===== src/rtl/gpu_pkg.sv =====
// Shared types and widths for the per-core block-dispatch logic.
package gpu_pkg;

   localparam int BLOCK_ID_W  = 8;
   localparam int THREAD_ID_W = 8;

   typedef enum logic [1:0] {
      IDLE   = 2'd0,
      LAUNCH = 2'd1,
      RUN    = 2'd2,
      DONE   = 2'd3
   } blk_state_t;

endpackage


===== src/rtl/thread_ret_tracker.sv =====
// Per-lane retirement mask with an all-active-lanes-retired compare.
module thread_ret_tracker #(
   parameter int LANES = 4
) (
   input  logic             clk,
   input  logic             reset,
   input  logic             clr,
   input  logic             en,
   input  logic [LANES-1:0] thread_ret,
   input  logic [LANES-1:0] thread_enable,
   output logic             all_ret
);

   logic [LANES-1:0] ret_mask_q;
   logic [LANES-1:0] ret_mask_d;
   logic [LANES-1:0] ret_now;

   // Accumulate RETs on enabled lanes only; clear has priority.
   always_comb begin
      ret_now    = thread_ret & thread_enable;
      ret_mask_d = ret_mask_q;
      if (clr) begin
         ret_mask_d = '0;
      end else if (en) begin
         ret_mask_d = ret_mask_q | ret_now;
      end
   end

   // Includes this cycle's RETs so the final retirement completes on its own edge.
   assign all_ret = ((ret_mask_q | ret_now) == thread_enable);

   // Mask register.
   always_ff @(posedge clk or negedge reset) begin
      if (!reset) begin
         ret_mask_q <= '0;
      end else begin
         ret_mask_q <= ret_mask_d;
      end
   end

endmodule


===== src/rtl/core_block_ctrl.sv =====
// Per-core responder: accepts a block assignment, launches the pipeline,
// tracks lane retirement and holds core_done until a soft reset.
//
// state  | meaning
// IDLE   | waiting for core_start; latches block id / lane mask on accept
// LAUNCH | one-cycle launch pulse to the pipeline; RETs already counted
// RUN    | waiting for every enabled lane to retire
// DONE   | core_done held until core_reset
module core_block_ctrl
   import gpu_pkg::*;
#(
   parameter int THREADS_PER_BLOCK = 4,
   parameter int TC_W              = $clog2(THREADS_PER_BLOCK) + 1
) (
   input  logic                                     clk,
   input  logic                                     reset,
   input  logic                                     core_reset,
   input  logic                                     core_start,
   input  logic [BLOCK_ID_W-1:0]                    core_block_id,
   input  logic [TC_W-1:0]                          core_thread_count,
   input  logic [THREADS_PER_BLOCK-1:0]             thread_ret,
   output logic                                     core_done,
   output logic                                     launch,
   output logic [THREADS_PER_BLOCK-1:0]             thread_enable,
   output logic [BLOCK_ID_W-1:0]                    block_id,
   output logic [THREAD_ID_W*THREADS_PER_BLOCK-1:0] thread_id,
   output logic                                     cfg_err
);

   blk_state_t                   state_q, state_d;
   logic [THREADS_PER_BLOCK-1:0] thread_enable_q, thread_enable_d;
   logic [BLOCK_ID_W-1:0]        block_id_q, block_id_d;
   logic                         cfg_err_q, cfg_err_d;

   logic [THREADS_PER_BLOCK-1:0] start_mask;
   logic                         count_over;
   logic                         trk_clr;
   logic                         trk_en;
   logic                         all_ret;

   // Lane mask for an incoming assignment; counts above the lane total saturate.
   always_comb begin
      start_mask = '0;
      for (int i = 0; i < THREADS_PER_BLOCK; i++) begin
         start_mask[i] = (i < int'(core_thread_count));
      end
      count_over = (int'(core_thread_count) > THREADS_PER_BLOCK);
   end

   // Next-state logic; core_reset overrides everything but leaves block_id and cfg_err.
   always_comb begin
      state_d         = state_q;
      thread_enable_d = thread_enable_q;
      block_id_d      = block_id_q;
      cfg_err_d       = cfg_err_q;
      trk_clr         = 1'b0;
      trk_en          = 1'b0;
      if (core_reset) begin
         state_d         = IDLE;
         thread_enable_d = '0;
         trk_clr         = 1'b1;
      end else begin
         unique case (state_q)
            IDLE: begin
               if (core_start) begin
                  block_id_d      = core_block_id;
                  thread_enable_d = start_mask;
                  trk_clr         = 1'b1;
                  if (count_over) begin
                     cfg_err_d = 1'b1;
                  end
                  state_d = (core_thread_count == '0) ? DONE : LAUNCH;
               end
            end
            LAUNCH: begin
               trk_en  = 1'b1;
               state_d = RUN;
            end
            RUN: begin
               trk_en = 1'b1;
               if (all_ret) begin
                  state_d = DONE;
               end
            end
            DONE: begin
               state_d = DONE;
            end
            default: begin
               state_d = IDLE;
            end
         endcase
      end
   end

   // State and assignment registers.
   always_ff @(posedge clk or negedge reset) begin
      if (!reset) begin
         state_q         <= IDLE;
         thread_enable_q <= '0;
         block_id_q      <= '0;
         cfg_err_q       <= 1'b0;
      end else begin
         state_q         <= state_d;
         thread_enable_q <= thread_enable_d;
         block_id_q      <= block_id_d;
         cfg_err_q       <= cfg_err_d;
      end
   end

   thread_ret_tracker #(
      .LANES(THREADS_PER_BLOCK)
   ) u_tracker (
      .clk          (clk),
      .reset        (reset),
      .clr          (trk_clr),
      .en           (trk_en),
      .thread_ret   (thread_ret),
      .thread_enable(thread_enable_q),
      .all_ret      (all_ret)
   );

   // Global IDs wrap at 256; product formed at 16 bits before truncation.
   for (genvar g = 0; g < THREADS_PER_BLOCK; g++) begin : g_tid
      assign thread_id[g*THREAD_ID_W +: THREAD_ID_W] =
         THREAD_ID_W'(16'(block_id_q) * 16'(THREADS_PER_BLOCK) + 16'(g));
   end

   assign launch        = (state_q == LAUNCH);
   assign core_done     = (state_q == DONE);
   assign thread_enable = thread_enable_q;
   assign block_id      = block_id_q;
   assign cfg_err       = cfg_err_q;

endmodule


===== config.mk =====
export PLATFORM = ihp-sg13g2
export DESIGN_NAME = core_block_ctrl
export DESIGN_NICKNAME = d
export VERILOG_FILES = /design/src/rtl/gpu_pkg.sv /design/src/rtl/thread_ret_tracker.sv /design/src/rtl/core_block_ctrl.sv
export SDC_FILE = /design/constraint.sdc
export NUM_CORES = 1
export LEC_CHECK = 0
export BUFFER_PORTS_ARGS = -buffer_cell sg13g2_buf_2
export CAP_MARGIN = 20
export CORE_AREA = 24 24 89 92
export DETAILED_ROUTE_END_ITERATION = 16
export DIE_AREA = 0 0 113 116
export PLACE_DENSITY = 0.78
export SYNTH_ARGS = -nofsm -noshare
export SYNTH_HDL_FRONTEND = slang
export SYNTH_SLANG_ARGS = --single-unit

===== constraint.sdc =====
create_clock -name clk -period 1 [get_ports clk]
set_input_delay 0.1 -clock clk [delete_from_list [all_inputs] [get_ports clk]]
set_output_delay 0.1 -clock clk [all_outputs]
set_load 0.05 [all_outputs]

===== ihp-sg13g2_excerpts/config.mk =====
# From ihp-sg13g2/config.mk (excerpt)
# A value set with ?= is a default, which the design's own settings replace.
export DONT_USE_CELLS += \
sg13g2_lgcp_1 \
sg13g2_sighold \
sg13g2_slgcp_1 \
sg13g2_dfrbp_2
export CORE_MARGIN ?= 17.5
export PLACE_DENSITY ?= 0.65
export MIN_ROUTING_LAYER    ?= Metal2
export MAX_ROUTING_LAYER    ?= Metal5

===== ihp-sg13g2_excerpts/tech.lef =====
# From ihp-sg13g2/lef/sg13g2_tech.lef (excerpt)
LAYER Metal1
  TYPE ROUTING ;
  DIRECTION HORIZONTAL ;
  PITCH 0.42 ;
  WIDTH 0.16 ;
END Metal1
LAYER Metal2
  TYPE ROUTING ;
  DIRECTION VERTICAL ;
  PITCH 0.48 ;
  WIDTH 0.20 ;
END Metal2
LAYER Metal3
  TYPE ROUTING ;
  DIRECTION HORIZONTAL ;
  PITCH 0.42 ;
  WIDTH 0.20 ;
END Metal3
LAYER Metal4
  TYPE ROUTING ;
  DIRECTION VERTICAL ;
  PITCH 0.48 ;
  WIDTH 0.20 ;
END Metal4
LAYER Metal5
  TYPE ROUTING ;
  DIRECTION HORIZONTAL ;
  PITCH 0.42 ;
  WIDTH 0.20 ;
END Metal5
# From ihp-sg13g2/lef/sg13g2_stdcell.lef (excerpt)
SITE CoreSite
  CLASS CORE ;
  SIZE 0.48 BY 3.78 ;
END CoreSite

===== ihp-sg13g2_excerpts/setRC.tcl =====
# From ihp-sg13g2/setRC.tcl (excerpt)
# Resistance in kohm and capacitance in pF, per um of wire. Final timing uses extracted values instead.
set_layer_rc -layer Metal2 -resistance 2.53519E-03 -capacitance 1.69121E-04
set_layer_rc -layer Metal3 -resistance 1.54329E-03 -capacitance 1.82832E-04
set_layer_rc -layer Metal4 -resistance 6.31424E-04 -capacitance 1.66454E-04
set_layer_rc -layer Metal5 -resistance 6.84051E-04 -capacitance 8.57431E-05
set_wire_rc -signal -resistance 2.07259E-03 -capacitance 1.73072E-04
set_wire_rc -clock -resistance 2.48603E-03 -capacitance 1.44812E-04

===== ihp-sg13g2_excerpts/cells.lib =====
/* Parts of the Liberty data used for synthesis and timing (excerpt, values as in the source). It
   holds, for a selection of cell families, the type with the most total area after synthesis of run
   1. Some cells of the worst setup path after synthesis of run 1 are included. Delay tables are
   given for some arcs of that path. Other cells, attributes and tables are omitted. */
/* ihp-sg13g2/lib/sg13g2_stdcell_typ_1p20V_25C.lib */
library (sg13g2_stdcell_typ_1p20V_25C) {
  delay_model : table_lookup;
  capacitive_load_unit (1,pf);
  leakage_power_unit : "1pW";
  time_unit : "1ns";
  voltage_unit : "1V";
  nom_temperature : 25;
  nom_voltage : 1.2;
  operating_conditions (sg13g2_stdcell_typ_1p20V_25C) {
    process : 1;
    temperature : 25;
    voltage : 1.2;
  }
  lu_table_template (TIMING_DELAY_7x7ds1) {
    variable_1 : input_net_transition;
    variable_2 : total_output_net_capacitance;
  }
  cell (sg13g2_buf_1) {
    area : 7.2576;
    cell_leakage_power : 110.317;
    pin (X) {
      direction : "output";
      function : "A";
    }
    pin (A) {
      direction : "input";
      capacitance : 0.00226339;
    }
  }
  cell (sg13g2_dfrbpq_1) {
    area : 48.9888;
    cell_leakage_power : 510.516;
    pin (Q) {
      direction : "output";
      function : "IQ";
      timing () {
        related_pin : "CLK";
        timing_sense : non_unate;
        timing_type : rising_edge;
        cell_rise (TIMING_DELAY_7x7ds1) {
          index_1 ("0.0186, 0.0966, 0.174, 0.3294, 0.6408, 1.263, 2.5074");
          index_2 ("0.001, 0.0234, 0.039, 0.0648, 0.108, 0.18, 0.3");
          values ( \
            "0.156312, 0.221556, 0.264872, 0.336742, 0.456284, 0.655461, 0.98727", \
            "0.193883, 0.259702, 0.303134, 0.374646, 0.494267, 0.693571, 1.02603", \
            "0.219552, 0.28525, 0.328671, 0.400172, 0.519756, 0.718981, 1.05283", \
            "0.258003, 0.323679, 0.367198, 0.438686, 0.558207, 0.75734, 1.0894", \
            "0.313349, 0.378983, 0.422406, 0.494019, 0.613563, 0.812697, 1.14462", \
            "0.389671, 0.455303, 0.498808, 0.570266, 0.689911, 0.889149, 1.22102", \
            "0.492522, 0.55849, 0.601935, 0.673454, 0.793027, 0.992345, 1.32417" \
          );
        }
      }
    }
    pin (CLK) {
      direction : "input";
      capacitance : 0.00276968;
    }
    pin (D) {
      direction : "input";
      capacitance : 0.00141962;
    }
    pin (RESET_B) {
      direction : "input";
      capacitance : 0.00508666;
    }
    ff (IQ,IQN) {
      clear : "RESET_B'";
      clocked_on : "CLK";
      next_state : "D";
    }
  }
  cell (sg13g2_mux2_1) {
    area : 18.144;
    cell_leakage_power : 246.339;
    pin (X) {
      direction : "output";
      function : "(!S*A0)+(S*A1)";
    }
    pin (A0) {
      direction : "input";
      capacitance : 0.00278055;
    }
    pin (A1) {
      direction : "input";
      capacitance : 0.00288461;
    }
    pin (S) {
      direction : "input";
      capacitance : 0.00505031;
    }
  }
  cell (sg13g2_nor2b_1) {
    area : 9.072;
    pin (Y) {
      direction : "output";
      function : "!(A+!B_N)";
      timing () {
        related_pin : "B_N";
        timing_sense : positive_unate;
        timing_type : combinational;
        cell_rise (TIMING_DELAY_7x7ds1) {
          index_1 ("0.0186, 0.0966, 0.174, 0.3294, 0.6408, 1.263, 2.5074");
          index_2 ("0.001, 0.0234, 0.039, 0.0648, 0.108, 0.18, 0.3");
          values ( \
            "0.0718906, 0.203199, 0.292994, 0.441362, 0.689935, 1.10338, 1.79305", \
            "0.105429, 0.236985, 0.327056, 0.475574, 0.724119, 1.13847, 1.82787", \
            "0.126989, 0.258726, 0.348764, 0.49739, 0.746092, 1.15988, 1.85035", \
            "0.15766, 0.290193, 0.380441, 0.529099, 0.777586, 1.19165, 1.88131", \
            "0.199678, 0.335331, 0.425212, 0.574097, 0.822785, 1.23694, 1.92687", \
            "0.257633, 0.399417, 0.489182, 0.638048, 0.887326, 1.3009, 1.99071", \
            "0.33249, 0.488753, 0.578974, 0.728364, 0.977157, 1.39116, 2.08124" \
          );
        }
      }
    }
    pin (A) {
      direction : "input";
      capacitance : 0.00292348;
    }
    pin (B_N) {
      direction : "input";
      capacitance : 0.00226593;
    }
  }
  cell (sg13g2_o21ai_1) {
    area : 9.072;
    pin (Y) {
      direction : "output";
      function : "!((A1+A2)*B1)";
      timing () {
        related_pin : "A1";
        timing_sense : negative_unate;
        timing_type : combinational;
        cell_rise (TIMING_DELAY_7x7ds1) {
          index_1 ("0.0186, 0.0966, 0.174, 0.3294, 0.6408, 1.263, 2.5074");
          index_2 ("0.001, 0.0234, 0.039, 0.0648, 0.108, 0.18, 0.3");
          values ( \
            "0.0668415, 0.223627, 0.330984, 0.508018, 0.804765, 1.29807, 2.12143", \
            "0.0953483, 0.256032, 0.363672, 0.540956, 0.837477, 1.33134, 2.15476", \
            "0.113884, 0.283765, 0.391799, 0.569293, 0.86581, 1.36012, 2.18272", \
            "0.14018, 0.334521, 0.447091, 0.626565, 0.923634, 1.41808, 2.24234", \
            "0.177062, 0.419033, 0.545726, 0.737104, 1.04045, 1.5361, 2.35958", \
            "0.230108, 0.545586, 0.69841, 0.92049, 1.25197, 1.76604, 2.59242", \
            "0.311662, 0.729801, 0.929623, 1.20332, 1.59581, 2.17108, 3.04503" \
          );
        }
      }
    }
    pin (A1) {
      direction : "input";
      capacitance : 0.00337155;
    }
    pin (A2) {
      direction : "input";
      capacitance : 0.0033406;
    }
    pin (B1) {
      direction : "input";
      capacitance : 0.00320963;
    }
  }
}

Yosys cells after proc, flatten, opt, wreduce, memory -nomap -nowiden

Index checks and enable logic that the tools add are counted.

Eq/ne operators: 6
Multipliers: 0
Mux-type cells: 15
Div/mod/pow operators: 0
Shift-type cells: 0
Bitwise logic cells: 3
Add/subtract/negate cells: 3
$lt $le $gt $ge: 5
Reductions and logical operators: 10

Operator list:

| cell                                                                | number |
|---|---|
| 4-bit 2-to-1 mux                                                    | 5 |
| 8-bit by 2-bit adder with 8-bit output, second input constant       | 2 |
| 8-bit by 1-bit adder with 8-bit output, second input constant       | 1 |
| 2-bit 2-to-1 mux                                                    | 4 |
| 2-bit one-hot mux with 4 select lines                               | 1 |
| 1-bit by 3-bit < comparator with 1-bit output, first input constant | 2 |
| 2-bit by 3-bit < comparator with 1-bit output, first input constant | 2 |
| 3-bit != test, second input constant                                | 2 |
| 2-bit nonzero test                                                  | 3 |
| 1-bit 2-to-1 mux                                                    | 5 |
| 4-bit AND                                                           | 1 |
| 2-bit == test, second input constant                                | 2 |
| 4-bit == test                                                       | 1 |
| 4-bit bitwise OR                                                    | 1 |
| 2-bit AND reduction                                                 | 2 |
| 4-bit AND reduction                                                 | 1 |
| 3-bit > comparator, second input constant                           | 1 |
| 3-bit logical NOT                                                   | 1 |
| 3-bit AND reduction                                                 | 1 |
| 2-bit by 1-bit == test with 1-bit output, second input constant     | 1 |
| 2-bit logical NOT                                                   | 1 |
| 2-bit OR reduction                                                  | 1 |
| 1-bit NOT                                                           | 1 |

Memories kept: 0
Bits in latches: 0
ROM bits: 0
Bits in writable memories: 0
Word-level logic and storage cells: 47
Register bits: 19
Input bits: 19
Output and inout port bits: 47

Depth between registers and ports, before layout

Gate-level depths: netlist of run 1.

Depth in word-level cells: 6
Depth in mapped cells: 4
Mapped depth without buffers: 4

Cells and area by module

From an unflattened synthesis of run 1, not the netlist that was laid out.

Cells, all modules: 118
Area, all modules: 1839.7 um^2

By module, submodules not included:

| module             | area each (um^2) | instances | sequential area each (um^2) | cells an instance |
|---|---|---|---|---|
| core_block_ctrl    | 1429.7           | 1         | 734.8                       | 89 |
| thread_ret_tracker | 409.9            | 1         | 196.0                       | 29 |

Worst setup path after synthesis of run 1

Ideal clock, no wire load.

Kind: register -> register
Start: reg state_q[0]
End: reg u_tracker.ret_mask_q[0]
Period minus slack after synthesis: 1.041 ns
Cell stages (with the launch flop): 4
Path buffers: 0
Slack: -0.041 ns
Arrival: 0.911 ns
Library setup time: 0.130 ns
Data required time: 0.870 ns
Path through: dfrbpq_1 nor2b_1 o21ai_1 o21ai_1

Cells in the longest elaborated chain, start to end: 5
Elaborated cells between the ends (all ways): 10
Those cells by class: eq/ne (2); mux (5); reduce/logical (3)

RTL lines:

| element                                  | RTL line                 | source |
|---|---|---|
| start: declaration                       | core_block_ctrl.sv:30    | `blk_state_t state_q, state_d;` |
| start signal: assignment                 | core_block_ctrl.sv:103   | `state_q <= state_d;` |
| 2-bit by 1-bit == test with 1-bit output | n/a                      |  |
| via launch                               | core_block_ctrl.sv:23    | `output logic launch,` |
| 2-bit OR reduction (no line)             | n/a                      |  |
| 1-bit 2-to-1 mux                         | core_block_ctrl.sv:63    | `unique case (state_q)` |
| 1-bit 2-to-1 mux                         | core_block_ctrl.sv:58    | `if (core_reset) begin` |
| 2-bit nonzero test (no line)             | n/a                      |  |
| end signal: assignment                   | thread_ret_tracker.sv:37 | `ret_mask_q <= ret_mask_d;` |
| end: declaration                         | thread_ret_tracker.sv:14 | `logic [LANES-1:0] ret_mask_q;` |

The timed path passes the listed nets, and every way through them passes these cells.
A chain may end at the register's enable or synchronous reset.

Worst setup path after layout of run 1

Start: reg state_q[1]
End: reg block_id_q[5] (netlist: block_id[5])

Cells in the longest elaborated chain, start to end: 2

RTL lines:

| element                       | RTL line               | source |
|---|---|---|
| 2-bit logical NOT             | core_block_ctrl.sv:63  |  |
| 3-bit AND reduction (no line) | n/a                    |  |
| end signal: assignment        | core_block_ctrl.sv:105 | `block_id_q <= block_id_d;` |
| end: declaration              | core_block_ctrl.sv:32  | `logic [BLOCK_ID_W-1:0] block_id_q, block_id_d;` |

No other way between the ends.

The excerpt's cells in the synthesized netlist of run 1

Instances and area:

| cell             | number | area of all instances (um^2) |
|---|---|---|
| dfrbpq_1         | 19     | 930.8 |
| buf_1            | 32     | 232.2 |
| mux2_1           | 8      | 145.2 |
| o21ai_1          | 9      | 81.6 |
| nor2b_1          | 3      | 27.2 |
| other types (16) | 46     | 375.4 |
| all cells        | 117    | 1792.5 |

Worst setup path after synthesis of run 1, arc by arc

Ideal clock, no wire load.

Kind: register -> register
Clock arrival at the launching flip-flop: 0.0000 ns

Arcs:

| cell     | timing arc | edges      | input transition (ns) | load (pF) | arc delay (ns) |
|---|---|---|---|---|---|
| dfrbpq_1 | CLK->Q     | rise->rise | 0.0000                | 0.0159    | 0.1907 |
| nor2b_1  | B_N->Y     | rise->rise | 0.0744                | 0.0535    | 0.4006 |
| o21ai_1  | A1->Y      | rise->fall | 0.4494                | 0.0131    | 0.2089 |
| o21ai_1  | A1->Y      | fall->rise | 0.1478                | 0.0014    | 0.1107 |

Arrival: 0.9108 ns
Data required time: 0.8701 ns
Slack: -0.0407 ns

==> flow_summary.yaml, run 1 <==
final_layout:
  mostFrequentLayoutCells: "buf_2, dfrbpq_1, nand2_1"
  fin_area_mm2: 0.00219
  final_common_cell: "buf_2"
  nNetsFinal: 177
  stdcell_count: 157
  post-route-util: 0.526
  layout-drive-gt1-share: 0.420
  register_area_um2: 931
  multi_input_area_um2: 555
  diodes: 0
  fill_cells: 255
  area_growth_pct: 22.3
sta:
  final_hold_viol_count: 0
  setup_tns_ns: 0
  setup_slack_ns: 0.0832
  drv_slew: 0
  setup_violations: 0
  skew_ns: 0.00881
  worst_slew_pin_slew_ns: 0.247
  post-route-min-period_ns: 0.917
  whs_ns: 0.0618
  min_period_over_period: 0.917
  max_freq_ghz: 1.09
  slew_headroom: 0.901
  rsz0062_at_grt: "no"
  drv_fanout: 0
detailed_routing:
  dr_wl_metal4_um: 0
  metal3WireLength_mm: 1.63
  wl_metal2_mm: 3.05
  drt_iter0_drc: 47
  vias_per_cell: 4.99
  drt_wl_total_mm: 4.68
  antenna_left: 0
  drc: 0
  drtPass1Iterations: 4
  num_vias: 783
  post_drt_wl_per_cell_um: 29.8
placement:
  gp_routability_congestion: 0.536
  placedInstanceArea_mm2: 0.00214
  place_inst: 151
  io_buffers: 57
  dp_slack_ns: 0.0824
  place_hpwl_mm: 4.08
power_and_ir_drop:
  p_seq_frac: 0.474
  p_per_area_mw_per_mm2: 1190
  irDropWorstVdd_v: 0.0174
  p_int_mw: 1.54
  leakage_nw: 134
  clkPwrFrac: 0.100
  p_switching_mw: 1.07
  p_sw_frac: 0.410
  power.total_mw: 2.61
  share_comb_of_total_power: 0.426
yosys:
  synth.yosys.seq_area_share: 0.519
  yosysWarnings: 1
  synth.distinct_cells: 21
  syn_area_mm2: 0.00179
  synthCells: 117
  syn_area_per_cell_um2: 15.3
  synth_seq_cells: 19
floorplanning:
  ios: 66
  die_h_um: 116
  die_width_um: 113
  taps: 0
  die_area_mm2: 0.0131
  core_area_mm2: 0.00416
  fp-row-count: 17
  initial_core_util: 0.431
grt:
  antenna_found_initial: 0
  first_global_vias: 824
  overflow: 0
  grt_pass1_wl_mm: 6.70
  grt_usage: 0.0507
  grt_max_degree: 9
clock_network:
  clk_pin_slew_ns: 0.05
  ctsLongestPathBuffers: 2
  cts_buffers: 5
  insertion_delay_ns: 0.19
  post-cts-setup-buffer-count: 0
  cts_root_buffer: "buf_2"
  ctsResizeCount: 0
  cts_tree: "built"
  holdBufCountCts: 0
  cts_max_level: 2
  cts.sinks: 19
worst_hold_path:
  worstHoldPathType: "input port to register"
worst_setup_path:
  crit_path_end_kind: "register"
  startpoint: "state_q[1]"
  cp-endpoint: "block_id[5]"
  reg2reg_slack_ns: 0.08
  cp_data_required_time_ns: 1.07
  slowest_stage: "dfrbpq_1"
  rr_startpoint: "state_q[1]"
  start_kind: "register"
  worstRegToRegCells: 4
  reg2reg_to: "block_id[5]"
  crit_fanout: 8
  arrival_ns: 0.99
  criticalPathCategory: "register to register"
  crit_chain: "nor2_2 > nand3_1 > buf_1 > mux2_1"
  max_stage_delay_ns: 0.22
outcome:
  status: "complete, no violations"
run:
  maxCapViolCount: 0
[routing by layer]
metal   vias up  global-route usage  part of all wire
Metal3        0              0.0638              0.35
Metal2      345               0.147              0.65
Metal4        0                   0                 0
Metal1      438                   -                 -
Metal5        -                   0                 0
[critical path: cells and delay by family, from the launching register on]
kind,cells,cell delay (ns)
and+or+nand+nor,2,0.23
muxes,1,0.18
DFF,1,0.22
buffers and inverters,1,0.18
[area by class of cell]
cell class,instances,area share
repair buffers,61,0.250
flip-flops and latches,19,0.425
multi-input cells,54,0.253
clock buffers,5,0.0207
inverters,9,0.0224
tie cells,8,0.0265
clock inverters,1,0.00248
[state kept, by name, indices dropped and copies added, names as in the netlist]
signal                cells
block_id                  8
cfg_err                   1
state_q                   2
thread_enable             4
u_tracker.ret_mask_q      4
[worst min-delay path by stage]
stage / from / endpoint / cells past startpoint
after floorplan: core_reset / state_q[1] / 1
after global placement: core_reset / state_q[1] / 2
after detailed placement: core_reset / state_q[1] / 2
after CTS: core_reset / state_q[1] / 2
after global routing: core_reset / state_q[1] / 2
final: core_reset / state_q[1] / 2
[synth_stat cells]
library cell	count	share of area
a21oi_1	2	0.010
a21oi_2	1	0.0081
a221oi_1	1	0.0081
a22oi_1	4	0.024
and2_1	1	0.0051
buf_1	32	0.13
buf_4	1	0.0081
dfrbpq_1	19	0.52
inv_1	9	0.027
mux2_1	8	0.081
nand2_1	14	0.057
nand2b_1	1	0.0051
nand3_1	1	0.0051
nand4_1	2	0.012
nor2_1	5	0.020
nor2_2	1	0.0061
nor2b_1	3	0.015
nor3_1	1	0.0051
o21ai_1	9	0.046
tiehi	1	0.0040
tielo	1	0.0040
[logic make-up (layout without fill, tap and decap cells)]
group	Yosys count	after routing	share of synthesized area
AOI/OAI and AO/OA	17	17	0.0961
buffers and inverters	42	76	0.165
DFF	19	19	0.519
muxes	8	8	0.0810
and+or+nand+nor	29	29	0.131
other	2	8	0.00810
[power by group through the flow]
stage / Clock [mW] / Sequential, mW / Combinational [mW]
2_1_floorplan: 0 / 1.40 / 0.696
4_1_cts: 0.266 / 1.24 / 1.12
3_3_place_gp: 0 / 1.25 / 1.11
3_5_place_dp: 0 / 1.26 / 1.12
6_report: 0.261 / 1.24 / 1.11
5_1_grt: 0.301 / 1.26 / 1.15
Power figures use the tool's default switching activity.
==> run 2, diff against run 1 <==
--- a/config.mk
+++ b/config.mk
@@ -13,2 +13,3 @@
 export PLACE_DENSITY = 0.78
+export REMOVE_ABC_BUFFERS = 1
 export SYNTH_ARGS = -nofsm -noshare
==> constraint.sdc (replaced) <==
create_clock -name clk -period 1 [get_ports clk]
set_input_delay 0 -clock clk [delete_from_list [all_inputs] [get_ports clk]]
set_output_delay 0 -clock clk [all_outputs]
set_load 0.05 [all_outputs]
==> run 2 against run 1 <==
Net effect: clock skew decreased by 0.0041 ns; final area increased by 9.4%; wire length decreased by 4.4%; register-to-register slack about the same; critical path depth increased by 2; largest power group unchanged; fmax increased by 0.30%; sequential power about the same.
==> flow_summary.yaml, run 2 (synthesized netlist as in run 1, its figures left out) <==
outcome:
  status: "complete, no violations"
clock_network:
  post-cts-setup-buffer-count: 0
  ctsLongestPathBuffers: 2
  cts_root_buffer: "buf_2"
  insertion_delay_ns: 0.19
  cts_max_level: 2
  cts_buffers: 5
  holdBufCountCts: 11
  cts.sinks: 19
  clk_pin_slew_ns: 0.05
  cts_tree: "built"
  ctsResizeCount: 0
detailed_routing:
  num_vias: 850
  vias_per_cell: 5.00
  antenna_left: 0
  post_drt_wl_per_cell_um: 26.3
  drt_wl_total_mm: 4.47
  drtPass1Iterations: 4
  drt_iter0_drc: 85
  drc: 0
worst_hold_path:
  hold_end: "state_q[1]"
  worstHoldPathType: "input port to register"
  whs_path_depth: 3
  hold_start: "core_start"
sta:
  skew_ns: 0.00475
  worst_slew_pin_slew_ns: 0.212
  drv_fanout: 0
  drv_slew: 0
  rsz0062_at_grt: "no"
  setup_violations: 0
  slew_headroom: 0.916
  post-route-min-period_ns: 0.914
  whs_ns: 0.0175
  min_period_over_period: 0.914
  setup_tns_ns: 0
  max_freq_ghz: 1.09
  setup_slack_ns: 0.0859
  final_hold_viol_count: 0
final_layout:
  stdcell_count: 170
  layout-drive-gt1-share: 0.376
  post-route-util: 0.576
  diodes: 0
  fill_cells: 209
  register_area_um2: 931
  mostFrequentLayoutCells: "buf_2, dfrbpq_1, nand2_1"
  final_common_cell: "buf_2"
  area_growth_pct: 33.8
  multi_input_area_um2: 552
  largest_reg_flops: 8
  fin_area_mm2: 0.00240
  nNetsFinal: 190
worst_setup_path:
  reg2reg_to: "block_id[1]"
  critPathTopFamily: "buffers and inverters"
  worst-path-buf-inv: 4
  start_kind: "input port"
  max_stage_delay_ns: 0.36
  cp_data_required_time_ns: 1.07
  crit_fanout: 8
  criticalPathCategory: "input port to register"
  worstRegToRegCells: 4
  rr_startpoint: "state_q[0]"
  reg2reg_slack_ns: 0.09
  crit_path_end_kind: "register"
  arrival_ns: 0.99
  slowest_stage: "dlygate4sd3_1"
  crit_chain: "dlygate4sd3_1 > buf_2 > inv_1 > nand3_1 > buf_1 > mux2_1"
power_and_ir_drop:
  leakage_nw: 130
  p_per_area_mw_per_mm2: 1090
  irDropWorstVdd_v: 0.0200
  power.total_mw: 2.62
placement:
  dp_slack_ns: 0.108
  io_buffers: 57
  place_hpwl_mm: 3.76
  gp_routability_congestion: 0.568
  place_inst: 151
  placedInstanceArea_mm2: 0.00214
grt:
  grt_usage: 0.0489
  grt_max_degree: 9
  antenna_found_initial: 0
  grt_pass1_wl_mm: 6.68
  first_global_vias: 895
  overflow: 0
run:
  maxCapViolCount: 0
floorplanning:
  ios: 66
  die_width_um: 113
  taps: 0
  die_h_um: 116
  fp-row-count: 17
  die_area_mm2: 0.0131
  initial_core_util: 0.431
  core_area_mm2: 0.00416
## run 2: cell type report
class,instances,area share
clock inverters,1,0.00227
tie cells,8,0.0242
flip-flops and latches,19,0.388
multi-input cells,54,0.230
repair buffers,74,0.316
inverters,9,0.0204
clock buffers,5,0.0189
## run 2: worst max path at each step
stage / startpoint / end / slack, ns / cells after the start
after global routing: state_q[0] / block_id[7] / 0.004 / 4
after detailed placement: state_q[0] / block_id[7] / 0.11 / 4
after CTS: state_q[0] / block_id[1] / 0.09 / 4
after floorplan: block_id[0] / block_id[0] / -0.22 / 1
final: core_reset / block_id[1] / 0.09 / 6
after global placement: state_q[1] / block_id[1] / 0.15 / 4
## run 2: power by group
group	total [mW]	switching, mW	internal (mW)
Clock	0.254	0.152	0.102
Combinational	1.13	0.820	0.305
Sequential	1.24	0.0782	1.16
Total	2.62	1.05	1.57
## run 2: per-layer routing
layer   vias up  GRT usage  wire, um
Metal1      461          -         -
Metal2      381      0.137      2830
Metal3        8     0.0652      1610
Metal4        0          0        26
Metal5        -          0         0
## run 2: worst register-to-register path: cells and delay by family (launching register included)
family                 cells  stage delay (ns)
buffers and inverters      1             0.18
AND/OR/NAND/NOR            2             0.23
flip-flops                 1             0.22
multiplexers               1             0.16
==> run 3, diff against run 2 <==
PLACE_DENSITY = 0.8   (was 0.78)
SYNTH_HIERARCHICAL = 1   (was default)
TNS_END_PERCENT = 50   (was default)
==> run 3 against run 2 <==
Net effect: first-iteration DRC count fell by 15%; sequential share of layout area fell by 0.49 points; sequential power barely moved; register-to-register slack barely moved; via count rose by 6.5%; clock power barely moved; global-route usage rose by 0.086 points; final area rose by 1.3%; power rose by 2.2%; final cell count rose by 0.59%; setup slack got worse by 0.011 ns; wire length rose by 12%; critical path type is now register to register; largest cell class unchanged.
==> flow_summary.yaml, run 3 <==
yosys:
  yosysTopAreaCellShare: 0.506
  synth.distinct_cells: 24
  synthCells: 118
  synthTopCellsByArea: "dfrbpq_1, buf_1, mux2_1"
  syn_area_per_cell_um2: 15.6
  synth_commonest_cells: "buf_1, dfrbpq_1, a21oi_1, inv_1, mux2_1"
  yosysWarnings: 4
  synth_seq_cells: 19
  yosysTopAreaCell: "dfrbpq_1"
  synth.yosys.seq_area_share: 0.506
  syn_area_mm2: 0.00184
  post-synth-top-count-cell: "buf_1"
  synthFlopType: "dfrbpq_1"
clock_network:
  insertion_delay_ns: 0.19
  cts.sinks: 19
  cts_root_buffer: "buf_2"
  ctsResizeCount: 0
  cts_buffers: 5
  cts_tree: "built"
  ctsLongestPathBuffers: 2
  cts_max_level: 2
  clk_pin_slew_ns: 0.06
sta:
  rsz0062_at_grt: "no"
  drv_fanout: 0
  final_hold_viol_count: 0
  drv_slew: 0
  min_period_over_period: 0.925
  post-route-min-period_ns: 0.925
  worst_slew_pin_slew_ns: 0.212
  setup_violations: 0
  slew_headroom: 0.915
  max_freq_ghz: 1.08
  skew_ns: 0.00716
detailed_routing:
  num_vias: 905
  wl_metal2_mm: 3.29
  metal3WireLength_mm: 1.49
  antenna_left: 0
  routed.top_layer: "Metal4"
  vias_per_cell: 5.29
  drt_wl_total_mm: 5.00
  drtPass1Iterations: 4
  post_drt_wl_per_cell_um: 29.3
  drt_iter0_drc: 72
  drc: 0
  dr_wl_metal4_um: 217
placement:
  place_hpwl_mm: 4.01
  io_buffers: 57
  gp_routability_congestion: 0.492
grt:
  first_global_vias: 896
  antenna_found_initial: 0
  grt_usage: 0.0497
  grt_max_degree: 9
  overflow: 0
  grt_pass1_wl_mm: 6.85
worst_setup_path:
  crit_path_end_kind: "register"
  crit_fanout: 8
  start_kind: "register"
  cp_data_required_time_ns: 1.07
  arrival_ns: 0.99
  criticalPathCategory: "register to register"
worst_hold_path:
  worstHoldPathType: "input port to register"
power_and_ir_drop:
  p_per_area_mw_per_mm2: 1100
  leakage_nw: 127
  irDropWorstVdd_v: 0.00788
  power.total_mw: 2.68
final_layout:
  post-route-util: 0.583
  mostFrequentLayoutCells: "buf_2, dfrbpq_1, inv_1, dlygate4sd3_1, a21oi_1"
  diodes: 0
  nNetsFinal: 191
  layout-drive-gt1-share: 0.398
  final_common_cell: "buf_2"
  largest_reg_flops: 8
  area_growth_pct: 32.1
floorplanning:
  fp-row-count: 17
  initial_core_util: 0.442
  die_area_mm2: 0.0131
  die_width_um: 113
  ios: 66
  taps: 0
  die_h_um: 116
  core_area_mm2: 0.00416
run:
  maxCapViolCount: 0
outcome:
  status: "complete, no violations"
-- run 3: logic make-up (layout without fill, tap and decap cells) --
logic type | Yosys count | count (layout) | share of synthesized area
mux | 8 | 8 | 0.0789
xor+xnor | 1 | 1 | 0.00789
buf+inv | 43 | 90 | 0.164
simple gates | 27 | 27 | 0.143
other cells | 2 | 8 | 0.00789
compound gates | 18 | 18 | 0.0926
flops | 19 | 19 | 0.506
-- run 3: critical path, cell delays in order (launching register included) --
cell and delay, ns:
dfrbpq_1 0.24, nor2_2 0.11, nand3b_1 0.13, buf_2 0.17, mux2_1 0.16
-- run 3: cell type report --
cell class,count,area (um^2)
fill,222,1730
sequential,19,931
timing repair buffer,74,742
multi-input combinational,54,593
tie,8,58.1
inverter,10,54.4
clock buffer,5,45.4
clock inverter,1,5.44
-- run 3: metrics by stage --
step,std cells,worst slack [ns],area [um^2],setup TNS (ns),hold WS [ns]
after global routing,171,0.0319,2430,0,0.0119
after detailed placement,154,0.108,2200,0,0.142
after global placement,154,0.152,2200,0,0.141
after floorplan,91,-0.218,1640,-1.31,0.0527
after CTS,164,0.0836,2320,0,0.000949
final,171,0.0745,2430,0,0.0166
-- run 3: path summary, 6_finish.rpt --
path / start / endpoint / slack, ns / depth (start not counted)
worst max-delay path: state_q[0] / block_id[0] / 0.07 / 4
worst min-delay path: core_thread_count[2] / thread_enable[3] / 0.02 / 3
worst max register to register: state_q[0] / block_id[0] / 0.07 / 4
worst min register to register: cfg_err / cfg_err / 0.29 / 2
max in group asynchronous: reset / u_tracker/ret_mask_q[3] / 0.68 / 2
min in group asynchronous: reset / u_tracker/ret_mask_q[2] / 0.04 / 1
-- run 3: what timing repair did --
action                                  CTS  global route
endpoints found under the hold margin     5             7
endpoints found under the setup margin    0             0
setup buffers                             0             0
hold buffers                              4             7
-- run 3: metal layers --
layer | global-route usage | vias up
Metal1 | - | 476
Metal4 | 0.00281 | 0
Metal3 | 0.0566 | 20
Metal2 | 0.149 | 409
Metal5 | 0 | -
-- run 3: power by group --
part	switching, mW	total (mW)	internal [mW]
Combinational	0.857	1.17	0.317
Clock	0.155	0.257	0.102
Sequential	0.0864	1.25	1.16
